$ cat src/rtl/vstream_meter.sv
// Receive-side monitor for the di/de/hs/vs pixel stream: measures frame geometry,
// sums pixel components per frame and flags protocol violations, reported once per frame.
module vstream_meter #(
    parameter int PIXEL_WIDTH     = 8,
    parameter int DI_COUNT        = 3,
    parameter int LINE_SIZE_MAX   = 4096,
    parameter int FRAME_LINES_MAX = 4096,
    localparam int W_W = $clog2(LINE_SIZE_MAX + 1),
    localparam int H_W = $clog2(FRAME_LINES_MAX + 1)
) (
    input  logic                            clk,
    input  logic                            rst,
    input  logic [PIXEL_WIDTH*DI_COUNT-1:0] di_i,
    input  logic                            de_i,
    input  logic                            hs_i,
    input  logic                            vs_i,
    output logic [W_W-1:0]                  frame_w_o,
    output logic [H_W-1:0]                  frame_h_o,
    output logic [31:0]                     checksum_o,
    output logic [3:0]                      frame_err_o,
    output logic [15:0]                     frame_cnt_o,
    output logic                            frame_done_o
);

    typedef enum logic [1:0] {
        S_IDLE  = 2'd0,
        S_FRAME = 2'd1,
        S_LINE  = 2'd2
    } state_t;

    localparam logic [W_W-1:0] PIX_MAX  = W_W'(LINE_SIZE_MAX);
    localparam logic [H_W-1:0] LINE_MAX = H_W'(FRAME_LINES_MAX);

    function automatic logic [31:0] pix_sum(input logic [PIXEL_WIDTH*DI_COUNT-1:0] di);
        logic [31:0] s;
        s = 32'd0;
        for (int k = 0; k < DI_COUNT; k++) begin
            s = s + 32'(di[k*PIXEL_WIDTH +: PIXEL_WIDTH]);
        end
        return s;
    endfunction

    state_t         state_q, state_d;
    logic           hs_prev_q, vs_prev_q;
    logic           armed_q, armed_d;
    logic           seen_q, seen_d;
    logic [W_W-1:0] pix_cnt_q, pix_cnt_d;
    logic [H_W-1:0] line_cnt_q, line_cnt_d;
    logic [W_W-1:0] ref_w_q, ref_w_d;
    logic [31:0]    acc_q, acc_d;
    logic [3:0]     err_q, err_d;
    logic [W_W-1:0] frame_w_q, frame_w_d;
    logic [H_W-1:0] frame_h_q, frame_h_d;
    logic [31:0]    checksum_q, checksum_d;
    logic [3:0]     frame_err_q, frame_err_d;
    logic [15:0]    frame_cnt_q, frame_cnt_d;
    logic           frame_done_q, frame_done_d;

    logic hs_rise_s, hs_fall_s, vs_rise_s, vs_fall_s;
    logic count_s, close_s, eof_s, trunc_s, de_err_s;

    assign hs_rise_s = hs_i & ~hs_prev_q;
    assign hs_fall_s = ~hs_i & hs_prev_q;
    assign vs_rise_s = vs_i & ~vs_prev_q;
    assign vs_fall_s = ~vs_i & vs_prev_q;

    // armed_q only rises once vs=0 has been sampled, so a frame already active at reset release is skipped
    assign count_s  = (state_q == S_LINE) & de_i & ~hs_i & vs_i;
    assign close_s  = (state_q == S_LINE) & (hs_rise_s | vs_fall_s);
    assign eof_s    = (state_q != S_IDLE) & vs_fall_s;
    assign trunc_s  = (state_q == S_LINE) & vs_fall_s & ~hs_rise_s;
    assign de_err_s = de_i & (hs_i | ~vs_i) & ((state_q != S_IDLE) | seen_q);
    assign armed_d  = armed_q | ~vs_i;
    assign seen_d   = seen_q | (state_q != S_IDLE);

    // State and datapath registers
    always_ff @(posedge clk or negedge rst) begin
        if (!rst) begin
            state_q      <= S_IDLE;
            hs_prev_q    <= 1'b1;
            vs_prev_q    <= 1'b0;
            armed_q      <= 1'b0;
            seen_q       <= 1'b0;
            pix_cnt_q    <= '0;
            line_cnt_q   <= '0;
            ref_w_q      <= '0;
            acc_q        <= 32'd0;
            err_q        <= 4'd0;
            frame_w_q    <= '0;
            frame_h_q    <= '0;
            checksum_q   <= 32'd0;
            frame_err_q  <= 4'd0;
            frame_cnt_q  <= 16'd0;
            frame_done_q <= 1'b0;
        end else begin
            state_q      <= state_d;
            hs_prev_q    <= hs_i;
            vs_prev_q    <= vs_i;
            armed_q      <= armed_d;
            seen_q       <= seen_d;
            pix_cnt_q    <= pix_cnt_d;
            line_cnt_q   <= line_cnt_d;
            ref_w_q      <= ref_w_d;
            acc_q        <= acc_d;
            err_q        <= err_d;
            frame_w_q    <= frame_w_d;
            frame_h_q    <= frame_h_d;
            checksum_q   <= checksum_d;
            frame_err_q  <= frame_err_d;
            frame_cnt_q  <= frame_cnt_d;
            frame_done_q <= frame_done_d;
        end
    end

    // Next-state logic
    always_comb begin
        state_d = state_q;
        case (state_q)
            S_IDLE: begin
                if (vs_rise_s && armed_q) state_d = S_FRAME;
                else                      state_d = S_IDLE;
            end
            S_FRAME: begin
                if (vs_fall_s)      state_d = S_IDLE;
                else if (hs_fall_s) state_d = S_FRAME == S_FRAME ? S_LINE : S_LINE;
                else                state_d = S_FRAME;
            end
            S_LINE: begin
                if (vs_fall_s)      state_d = S_IDLE;
                else if (hs_rise_s) state_d = S_FRAME;
                else                state_d = S_LINE;
            end
            default: state_d = S_IDLE;
        endcase
    end

    // Pixel/line accumulation and end-of-frame reporting
    always_comb begin
        pix_cnt_d    = pix_cnt_q;
        line_cnt_d   = line_cnt_q;
        ref_w_d      = ref_w_q;
        acc_d        = acc_q;
        err_d        = err_q;
        frame_w_d    = frame_w_q;
        frame_h_d    = frame_h_q;
        checksum_d   = checksum_q;
        frame_err_d  = frame_err_q;
        frame_cnt_d  = frame_cnt_q;
        frame_done_d = 1'b0;

        if (state_q == S_FRAME && hs_fall_s) begin
            pix_cnt_d = '0;
        end else if (count_s) begin
            if (pix_cnt_q == PIX_MAX) begin
                err_d[2] = 1'b1;
            end else begin
                pix_cnt_d = pix_cnt_q + W_W'(1);
                acc_d     = acc_q + pix_sum(di_i);
            end
        end else begin
            pix_cnt_d = pix_cnt_q;
        end

        // Empty lines (pix_cnt=0) leave geometry untouched
        if (close_s && pix_cnt_q != '0) begin
            if (line_cnt_q == LINE_MAX) err_d[2] = 1'b1;
            else                        line_cnt_d = line_cnt_q + H_W'(1);
            if (line_cnt_q == '0)            ref_w_d  = pix_cnt_q;
            else if (pix_cnt_q != ref_w_q)   err_d[0] = 1'b1;
            else                             ref_w_d  = ref_w_q;
        end else begin
            line_cnt_d = line_cnt_d;
        end

        if (trunc_s) err_d[3] = 1'b1;
        else         err_d[3] = err_d[3];

        if (eof_s) begin
            frame_w_d    = ref_w_d;
            frame_h_d    = line_cnt_d;
            checksum_d   = acc_d;
            frame_err_d  = err_d;
            frame_cnt_d  = frame_cnt_q + 16'd1;
            frame_done_d = 1'b1;
            acc_d        = 32'd0;
            line_cnt_d   = '0;
            ref_w_d      = '0;
            err_d        = 4'd0;
        end else begin
            frame_done_d = 1'b0;
        end

        // Applied after the frame report so blanking-time de errors land in the next frame
        if (de_err_s) err_d[1] = 1'b1;
        else          err_d[1] = err_d[1];
    end

    assign frame_w_o    = frame_w_q;
    assign frame_h_o    = frame_h_q;
    assign checksum_o   = checksum_q;
    assign frame_err_o  = frame_err_q;
    assign frame_cnt_o  = frame_cnt_q;
    assign frame_done_o = frame_done_q;

endmodule

$ cat config.mk
export PLATFORM = ihp-sg13g2
export DESIGN_NAME = vstream_meter
export DESIGN_NICKNAME = d
export VERILOG_FILES = /design/src/rtl/vstream_meter.sv
export SDC_FILE = /design/constraint.sdc
export NUM_CORES = 1
export LEC_CHECK = 0
export BUFFER_PORTS_ARGS = -buffer_cell sg13g2_buf_2
export CAP_MARGIN = 20
export CORE_MARGIN = 22
export CORE_UTILIZATION = 45
export DETAILED_ROUTE_END_ITERATION = 10
export PLACE_DENSITY = 0.72
export SLEW_MARGIN = 30
export SYNTH_ARGS = -nofsm -noshare
export SYNTH_HDL_FRONTEND = slang
export SYNTH_SLANG_ARGS = --single-unit
$ cat constraint.sdc
create_clock -name clk -period 2.15 [get_ports clk]
set_input_delay 0.215 -clock clk [delete_from_list [all_inputs] [get_ports clk]]
set_output_delay 0.215 -clock clk [all_outputs]
set_load 0.02 [all_outputs]
$ cat ihp-sg13g2_excerpts/config.mk
# Excerpt of ihp-sg13g2/config.mk
# The design's config.mk overrides what is set with ?=.
export DONT_USE_CELLS += \
sg13g2_lgcp_1 \
sg13g2_sighold \
sg13g2_slgcp_1 \
sg13g2_dfrbp_2
export MIN_ROUTING_LAYER    ?= Metal2
export MAX_ROUTING_LAYER    ?= Metal5
$ cat ihp-sg13g2_excerpts/tech.lef
# Excerpt of ihp-sg13g2/lef/sg13g2_tech.lef
LAYER Metal2
  TYPE ROUTING ;
  DIRECTION VERTICAL ;
  PITCH 0.48 ;
  WIDTH 0.20 ;
END Metal2
LAYER Metal3
  TYPE ROUTING ;
  DIRECTION HORIZONTAL ;
  PITCH 0.42 ;
  WIDTH 0.20 ;
END Metal3
LAYER Metal4
  TYPE ROUTING ;
  DIRECTION VERTICAL ;
  PITCH 0.48 ;
  WIDTH 0.20 ;
END Metal4
LAYER Metal5
  TYPE ROUTING ;
  DIRECTION HORIZONTAL ;
  PITCH 0.42 ;
  WIDTH 0.20 ;
END Metal5
# Excerpt of ihp-sg13g2/lef/sg13g2_stdcell.lef
SITE CoreSite
  CLASS CORE ;
  SIZE 0.48 BY 3.78 ;
END CoreSite
$ cat ihp-sg13g2_excerpts/setRC.tcl
# Excerpt of ihp-sg13g2/setRC.tcl
# kohm/um and pF/um, for estimates until the routed wires are extracted.
set_layer_rc -layer Metal2 -resistance 2.53519E-03 -capacitance 1.69121E-04
set_layer_rc -layer Metal3 -resistance 1.54329E-03 -capacitance 1.82832E-04
set_layer_rc -layer Metal4 -resistance 6.31424E-04 -capacitance 1.66454E-04
set_layer_rc -layer Metal5 -resistance 6.84051E-04 -capacitance 8.57431E-05
set_wire_rc -signal -resistance 2.07259E-03 -capacitance 1.73072E-04
set_wire_rc -clock -resistance 2.48603E-03 -capacitance 1.44812E-04
$ cat ihp-sg13g2_excerpts/cells.lib
/* Parts of the Liberty data used for synthesis and timing (excerpt, values as in the source). It
   holds, for a selection of cell families, the type with the most total area after synthesis. It
   also covers part of the worst setup path after synthesis. Some of that path's arcs have their
   delay table, with only the index points near the path's slews and loads. Where several tables fit
   an arc's edges, the slowest sets its delay; tables that set no delay on this path are left out.
   Further tables are examples, with their first few index points only. Everything else is left out.
   */
/* ihp-sg13g2/lib/sg13g2_stdcell_typ_1p20V_25C.lib */
library (sg13g2_stdcell_typ_1p20V_25C) {
  delay_model : table_lookup;
  capacitive_load_unit (1,pf);
  leakage_power_unit : "1pW";
  time_unit : "1ns";
  voltage_unit : "1V";
  nom_temperature : 25;
  nom_voltage : 1.2;
  operating_conditions (sg13g2_stdcell_typ_1p20V_25C) {
    process : 1;
    temperature : 25;
    voltage : 1.2;
  }
  power_lut_template (POWER_7x7ds1) {
    variable_1 : input_transition_time;
    variable_2 : total_output_net_capacitance;
  }
  lu_table_template (TIMING_DELAY_7x7ds1) {
    variable_1 : input_net_transition;
    variable_2 : total_output_net_capacitance;
  }
  power_lut_template (passive_POWER_7x1ds1) {
    variable_1 : input_transition_time;
  }
  cell (sg13g2_and3_1) {
    area : 12.7008;
    pin (X) {
      direction : "output";
      function : "(A*B*C)";
      timing () {
        related_pin : "C";
        timing_sense : positive_unate;
        timing_type : combinational;
        cell_rise (TIMING_DELAY_7x7ds1) {
          index_1 ("0.0186, 0.0966, 0.174");
          index_2 ("0.001, 0.0234");
          values ( \
            "0.102966, 0.178324", \
            "0.132, 0.208011", \
            "0.152779, 0.230248" \
          );
        }
      }
    }
    pin (A) {
      direction : "input";
      capacitance : 0.00253572;
    }
    pin (B) {
      direction : "input";
      capacitance : 0.00251441;
    }
    pin (C) {
      direction : "input";
      capacitance : 0.00252248;
    }
  }
  cell (sg13g2_buf_2) {
    area : 9.072;
    pin (X) {
      direction : "output";
      function : "A";
      timing () {
        related_pin : "A";
        timing_sense : positive_unate;
        timing_type : combinational;
        cell_fall (TIMING_DELAY_7x7ds1) {
          index_1 ("0.0186, 0.0966, 0.174");
          index_2 ("0.001, 0.0468");
          values ( \
            "0.0610477, 0.122568", \
            "0.0973287, 0.160149", \
            "0.121182, 0.185907" \
          );
        }
      }
    }
    pin (A) {
      direction : "input";
      capacitance : 0.00261926;
    }
  }
  cell (sg13g2_dfrbpq_1) {
    area : 48.9888;
    cell_leakage_power : 510.516;
    pin (Q) {
      direction : "output";
      function : "IQ";
    }
    pin (CLK) {
      direction : "input";
      capacitance : 0.00276968;
      internal_power () {
        rise_power (passive_POWER_7x1ds1) {
          index_1 ("0.0186, 0.0966");
          values ( \
            "0.0110468, 0.0106605" \
          );
        }
      }
    }
    pin (D) {
      direction : "input";
      capacitance : 0.00141962;
    }
    pin (RESET_B) {
      direction : "input";
      capacitance : 0.00508666;
    }
    ff (IQ,IQN) {
      clear : "RESET_B'";
      clocked_on : "CLK";
      next_state : "D";
    }
  }
  cell (sg13g2_nand2_1) {
    area : 7.2576;
    cell_leakage_power : 81.2456;
    pin (Y) {
      direction : "output";
      function : "!(A*B)";
    }
    pin (A) {
      direction : "input";
      capacitance : 0.00288593;
    }
    pin (B) {
      direction : "input";
      capacitance : 0.00297812;
    }
  }
  cell (sg13g2_nand2b_1) {
    area : 9.072;
    pin (Y) {
      direction : "output";
      function : "!(!A_N*B)";
      timing () {
        related_pin : "A_N";
        timing_sense : positive_unate;
        timing_type : combinational;
        cell_fall (TIMING_DELAY_7x7ds1) {
          index_1 ("0.0186, 0.0966");
          index_2 ("0.001, 0.0234");
          values ( \
            "0.0626503, 0.158686", \
            "0.0948581, 0.191487" \
          );
        }
      }
    }
    pin (A_N) {
      direction : "input";
      capacitance : 0.00224218;
    }
    pin (B) {
      direction : "input";
      capacitance : 0.00302537;
    }
  }
  cell (sg13g2_nor2_1) {
    area : 7.2576;
    cell_leakage_power : 82.9235;
    pin (Y) {
      direction : "output";
      function : "!(A+B)";
    }
    pin (A) {
      direction : "input";
      capacitance : 0.00304068;
    }
    pin (B) {
      direction : "input";
      capacitance : 0.00291906;
    }
  }
  cell (sg13g2_nor2_2) {
    area : 10.8864;
    pin (Y) {
      direction : "output";
      function : "!(A+B)";
      timing () {
        related_pin : "B";
        timing_sense : negative_unate;
        timing_type : combinational;
        cell_rise (TIMING_DELAY_7x7ds1) {
          index_1 ("0.0966, 0.174, 0.3294");
          index_2 ("0.001, 0.0234");
          values ( \
            "0.0515849, 0.133242", \
            "0.062146, 0.161613", \
            "0.0767924, 0.204997" \
          );
        }
      }
    }
    pin (A) {
      direction : "input";
      capacitance : 0.00580332;
    }
    pin (B) {
      direction : "input";
      capacitance : 0.00560432;
    }
  }
  cell (sg13g2_o21ai_1) {
    area : 9.072;
    cell_leakage_power : 126.64;
    pin (Y) {
      direction : "output";
      function : "!((A1+A2)*B1)";
    }
    pin (A1) {
      direction : "input";
      capacitance : 0.00337155;
    }
    pin (A2) {
      direction : "input";
      capacitance : 0.0033406;
    }
    pin (B1) {
      direction : "input";
      capacitance : 0.00320963;
    }
  }
  cell (sg13g2_or2_1) {
    area : 9.072;
    pin (X) {
      direction : "output";
      function : "(A+B)";
      timing () {
        related_pin : "B";
        timing_sense : positive_unate;
        timing_type : combinational;
        cell_fall (TIMING_DELAY_7x7ds1) {
          index_1 ("0.0186, 0.0966");
          index_2 ("0.001, 0.0234, 0.039");
          values ( \
            "0.0860163, 0.150795, 0.186651", \
            "0.117977, 0.183621, 0.219802" \
          );
        }
      }
    }
    pin (A) {
      direction : "input";
      capacitance : 0.00246875;
    }
    pin (B) {
      direction : "input";
      capacitance : 0.00229712;
    }
  }
  cell (sg13g2_xnor2_1) {
    area : 14.5152;
    cell_leakage_power : 194.767;
    pin (Y) {
      direction : "output";
      function : "!(A^B)";
      timing () {
        related_pin : "B";
        timing_sense : positive_unate;
        timing_type : combinational;
        when : "A";
        cell_fall (TIMING_DELAY_7x7ds1) {
          index_1 ("0.0186, 0.0966, 0.174");
          index_2 ("0.001, 0.0234");
          values ( \
            "0.0719399, 0.16319", \
            "0.103958, 0.197621", \
            "0.124748, 0.219568" \
          );
        }
      }
      internal_power () {
        related_pin : "B";
        rise_power (POWER_7x7ds1) {
          index_1 ("0.0186, 0.0966");
          index_2 ("0.001, 0.0234, 0.039");
          values ( \
            "0.00795466, 0.0079216, 0.00774113", \
            "0.00761747, 0.00777512, 0.00773681" \
          );
        }
      }
    }
    pin (A) {
      direction : "input";
      capacitance : 0.00562179;
    }
    pin (B) {
      direction : "input";
      capacitance : 0.00508831;
    }
  }
}
======== Yosys cells after proc, flatten, opt, wreduce, memory -nomap -nowiden ========
Cells that the tools add are included.
word-level totals
  bits in registers ....................... 160
  input port bits ......................... 29
  output and inout bits ................... 79
  word-level logic and storage cells ...... 92
operators by class
  $add $sub $neg .......................... 6
  eq/ne operators ......................... 6
  mux-type cells .......................... 31
  bitwise operators ....................... 22
  reduce and logical (&&, ||, !) cells .... 10
operators with widths
  kind                                           number
  two-way mux 32 bit                             4
  two-way mux 13 bit                             9
  adder 32 x 10 -> 32 bit                        1
  adder 13 x 1 -> 13 bit, second input constant  2
  == test 13 bit, second input constant          2
  adder 16 x 1 -> 16 bit, second input constant  1
  AND 1 bit                                      13
  logical NOT 13 bit                             1
  != test 13 bit                                 1
  nonzero test 13 bit                            1
  two-way mux 1 bit                              12
  adder 9 x 8 -> 10 bit                          1
  adder 8 x 8 -> 9 bit                           1
  two-way mux 2 bit                              4
  one-hot mux 2 bit (3 select lines)             1
  nonzero test 2 bit                             3
  inverter 1 bit                                 5
  two-way mux 4 bit                              1
  bitwise OR 1 bit                               4
  logical AND 1 bit                              3
  == test 2 x 1 -> 1 bit, second input constant  1
  == test 2 bit, second input constant           1
  logical NOT 2 bit                              1
  != test 2 bit, second input constant           1
  AND reduction 2 bit                            1

======== Logic depth before layout (Yosys ltp) ========
  word-level depth ........................ 10
  gate-level depth with buffers ........... 15
  mapped depth without buffers ............ 12

======== Least setup slack after synthesis ========
No wires, ideal clock.
  path kind ............................... input to register
  start point ............................. in vs_i
  end point ............................... reg frame_cnt_q[15] (netlist: frame_cnt_o[15])
  library setup time ...................... 0.124 ns
  arrival time ............................ 1.779 ns
  data required time ...................... 2.026 ns
  setup slack ............................. 0.247 ns
  cell stages on the path ................. 13
  buffers on the path ..................... 1
  cells stage by stage .................... nand2b_1 or2_1 buf_2 inv_2 and3_1 and3_1 nand3_1 nor2_1 and4_1 nand3_1 nor2_2 nand3_1 xnor2_1
between the ends
  cells in the longest elaborated chain, start to end .. 3
ends and longest elaborated chain
  what                    line  text
  start: declaration      16    input logic vs_i,
  inverter 1 bit          65    assign vs_fall_s = ~vs_i & vs_prev_q;
  AND 1 bit               65
  AND 1 bit               70    assign eof_s = (state_q != S_IDLE) & vs_fall_s;
  end signal: assignment  110   frame_cnt_q <= frame_cnt_d;
  end: declaration        56    logic [15:0] frame_cnt_q, frame_cnt_d;
No other way between the ends.
A chain may end at the register's enable or synchronous reset.

======== Worst setup path after layout ========
  start point ............................. reg acc_q[7]
  end point ............................... reg checksum_q[19] (netlist: checksum_o[19])
between the ends
  cells in the longest elaborated chain, start to end .. 4
ends and longest elaborated chain
  what                      line  text
  start: declaration        50    logic [31:0] acc_q, acc_d;
  start signal: assignment  87    acc_q <= 32'd0;
  start signal: assignment  104   acc_q <= acc_d;
  adder 32 x 10 -> 32 bit   158   acc_d = acc_q + pix_sum(di_i);
  two-way mux 32 bit        154   if (pix_cnt_q == PIX_MAX) begin
  two-way mux 32 bit        153   end else if (count_s) begin
  two-way mux 32 bit        151   if (state_q == S_FRAME && hs_fall_s) begin
  end signal: assignment    108   checksum_q <= checksum_d;
  end: declaration          54    logic [31:0] checksum_q, checksum_d;
No other way between the ends.

======== Use of the excerpt's cells after synthesis ========
cells by type
  cell type                      number  total area (µm²)
  dfrbpq_1                       160     7838.2
  xnor2_1                        88      1277.3
  nor2_1                         95      689.5
  o21ai_1                        74      671.3
  nand2_1                        87      631.4
  and3_1                         8       101.6
  nand2b_1                       10      90.7
  or2_1                          7       63.5
  buf_2                          5       45.4
  nor2_2                         2       21.8
  types not in the excerpt (25)  330     3610.5
  total                          866     15041.2

======== Slew, load and delay along the worst setup path after synthesis ========
No wires, ideal clock.
start of the path
  path kind ............................... input to register
  arrival at the input port ............... 0.2150 ns
arcs
  cell type  timing arc  transitions  input slew (ns)  load (pF)  arc delay (ns)  output arrival (ns)
  nand2b_1   A_N->Y      fall->fall   0.0000           0.0135     0.1086          0.3236
  or2_1      B->X        fall->fall   0.0913           0.0026     0.1204          0.4440
  buf_2      A->X        fall->fall   0.0281           0.0212     0.0927          0.5367
  inv_2      A->Y        fall->rise   0.0452           0.0072     0.0334          0.5701
  and3_1     C->X        rise->rise   0.0270           0.0109     0.1394          0.7095
  and3_1     C->X        rise->rise   0.0642           0.0114     0.1551          0.8647
  nand3_1    C->Y        rise->fall   0.0661           0.0079     0.1156          0.9803
  nor2_1     B->Y        fall->rise   0.1059           0.0140     0.1451          1.1254
  and4_1     D->X        rise->rise   0.1412           0.0114     0.2184          1.3439
  nand3_1    C->Y        rise->fall   0.0726           0.0105     0.1342          1.4780
  nor2_2     B->Y        fall->rise   0.1251           0.0114     0.0965          1.5745
  nand3_1    C->Y        rise->fall   0.0815           0.0051     0.1033          1.6778
  xnor2_1    B->Y        fall->fall   0.0850           0.0014     0.1010          1.7788
at the end point
  arrival time ............................ 1.7788 ns
  data required time ...................... 2.0257 ns
  setup slack ............................. 0.2469 ns

==> out/metrics.yaml <==
hp-class: "input port to flop"
internal_power_mw: 7.07
slew_violations: 0
area_delta_synth_final_pct: 20.0
dpl_worst_slack_ns: -0.0767
taps: 0
regToRegSetupSlack_ns: 0.11
dieArea_um2: 51400
slew_headroom_pct: 84.7
arrival_ns: 2.28
synth_warnings: 1
clock_sinks: 160
vias: 6265
pwr-share-seq_pct: 50.6
setup_viol: 0
powerDensity_nw_per_um2: 491
rsz0062_at_grt: "true"
crit_top_cell: "xnor2_1"
ctsHtreeMaxLevel: 5
ioPinCount: 108
combPwrFrac_pct: 13.4
die_x_um: 227
total_power_mw: 8.87
worst-slew-pin-transition_ns: 0.384
wl_metal4_um: 442
hold_violations: 0
cts_buffers: 49
cpPeakStageDelay_ns: 0.19
slowest_stage: "dfrbpq_2"
skew_ns: 0.00654
yosys.area.top_type_share_pct: 52.1
antenna_cells: 0
cp_max_fo: 4
dp_hpwl_mm: 20.7
wl_metal2_mm: 14.8
finalWorstSetupSlack_ns: 0.110
drtPass1Iterations: 4
grt_max_degree: 17
yosysTopAreaCell: "dfrbpq_1"
grt_pass1_vias: 6668
postRouteAntennaNets: 0
nNetsFinal: 1116
rr_worst_depth: 15
p_sw_mw: 1.80
endpoint: "checksum_o[19]"
yosysUniqueCellTypes: 35
top_layer_used: "Metal4"
synth_cells: 866
max_freq_mhz: 490
core_region_area_um2: 33100
num_rows: 48
drv_fanout: 1
path_clk_slew_ns: 0.03
path_buf_inv: 4
crit_family: "XOR/XNOR gates"
cp.depth: 15
hold_slack_ns: 0.0277
place_congestion: 0.505
status: "finished with violations"
r2r_start: "acc_q[7]"
avgSynthCellArea_um2: 17.4
r2r_end: "checksum_o[19]"
clk_latency_ns: 0.37
peakVddDrop_uv: 7510
grt_use_total_pct: 7.02
initial_utilization_pct: 45.4
synth-seq-cells: 160
grt_pass1_wl_mm: 42.8
crit_path_end_kind: "flop"
max_cap_violations: 0
period_share_pct: 94.9
drc: 0
wl_mm: 26.7
fillers: 1811
critPathLaunch: "acc_q[7]"
crit_required_ns: 2.39
fin_util_pct: 54.5
critPathLaunchType: "flop"
synth_area_leaders: "dfrbpq_1, xnor2_1, nor2_1"
synth_area_um2: 15000
wl_per_cell_um: 24.6
die_h_um: 227
swShare_pct: 20.2
syn-num-nets: 895
clockBufferDepth: 3
power_leakage_nw: 1060
failed_checks: "fanout limit"
period_needed_ns: 2.04
ys_seq_area_share_pct: 52.1
cts_tree: "done"
wl_metal3_mm: 11.4
cp_cell_sequence: "xor2_1, xnor2_1, xnor2_1, and3_1, or3_1, and4_1, a221oi_1, buf_2, o21ai_1, buf_4, buf_1, buf_1, nor3_2, xnor2_1, o21ai_1"
io_buffers: 107
vias_per_cell: 5.77
drive_gt1_share_pct: 18.2
drt_iter0_markers: 250
cts_root_buf: "buf_8"
grt_overflow: 0
antenna_found_initial: 0
fin_tns_setup_ns: 0
clkPwrFrac_pct: 35.9
path_class: "flop to flop"
==> synthesized netlist by cell type (all sizes together) <==
master,number
buf,54
xnor2,88
and4,5
a21oi,38
dfrbpq,160
a221oi,7
a22oi,4
o21ai,74
or3,3
nor2b,7
or2,8
xor2,31
nor3,18
nand2b,10
a21o,14
nor4,16
nand3,27
nand4,13
nor2,97
inv,33
and3,8
nand3b,1
and2,29
mux2,34
nand2,87
==> power groups by stage <==
stage	Combinational, mW	Clock, mW	Sequential (mW)
CTS	1.19	3.22	4.49
global placement	1.16	0	4.51
detailed placement	1.18	0	4.52
finish	1.19	3.19	4.49
global route	1.33	3.35	4.51
floorplan	0.696	0	4.58
==> cells by family (layout without fill, tap and decap cells) <==
kind of cell	count (synthesis)	in the layout	synth area share, %
AND/OR/NAND/NOR	329	329	19.1
flip-flops	160	160	52.1
AO/OA/AOI/OAI	137	137	8.97
XOR/XNOR	119	119	11.5
buffers and inverters	87	306	4.23
multiplexers	34	34	4.10
==> placed cells by master (no fill, tap or decap), types with 5 or more instances in the layout <==
cell type,count
buf_2,116
or2_1,7
inv_1,31
nor4_2,9
nor3_1,12
and2_1,29
a221oi_1,7
dfrbpq_1,157
nor2b_1,6
nor3_2,6
buf_8,33
xnor2_1,88
nand4_1,13
buf_1,102
a21oi_1,36
nor2_1,93
o21ai_1,74
nand2_1,87
nand3_1,27
mux2_1,34
and4_1,5
nand2b_1,10
buf_16,16
xor2_1,31
a21o_1,14
and3_1,8
nor4_1,7
==> state kept, by name, indices dropped and copies added, names as in the netlist, 4 cells and up <==
name         flops
ref_w_q         13
line_cnt_q      13
err_q            4
acc_q           32
frame_h_o       13
pix_cnt_q       13
checksum_o      32
frame_cnt_o     16
frame_w_o       13
frame_err_o      4
==> through the flow <==
step	std cells	instance area [µm²]
3_5_place_dp	1018	16300
4_1_cts	1069	17800
3_3_place_gp	1018	16300
2_1_floorplan	866	15000
5_1_grt	1085	18000
6_report	1085	18000
==> what timing repair did <==
item / in CTS / in global routing
hold endpoints to repair: 2 / 0
setup buffers: 0 / 16
setup endpoints to repair: 0 / 34
gates resized for setup: 0 / 17
hold buffers: 2 / 0
==> worst reg2reg max path: cells and delay by family (launching register included) <==
| kind | cells | stage delay, ns |
|---|---|---|
| xor gates and xnor gates | 4 | 0.51 |
| and+or+nand+nor | 4 | 0.48 |
| buffers and inverters | 4 | 0.42 |
| AOI/OAI and AO/OA | 3 | 0.31 |
| DFF | 1 | 0.19 |
==> area by class of cell <==
class / instances / area (µm²) / area share, %
sequential: 160 / 7840 / 43.5
multi-input combinational: 619 / 6630 / 36.7
timing repair buffer: 224 / 1880 / 10.4
clock buffer: 49 / 1500 / 8.34
inverter: 33 / 183 / 1.02
==> metal layers <==
layer   vias to the layer above  track usage, %
Metal1                     3458               -
Metal2                     2733            17.7
Metal3                       74            11.0
Metal4                        0           0.163
Metal5                        -               0
==> worst min-delay path by stage <==
stage	from	end	slack (ns)	cells past startpoint
after floorplan	vs_i	vs_prev_q	0.25	0
after global placement	vs_prev_q	state_q[0]	0.26	1
after detailed placement	checksum_o[20]	checksum_o[20]	0.28	2
after CTS	vs_i	armed_q	0.009	2
after global routing	vs_i	armed_q	0.02	2
final	vs_i	armed_q	0.03	2
(Power assumes the default switching activity.)
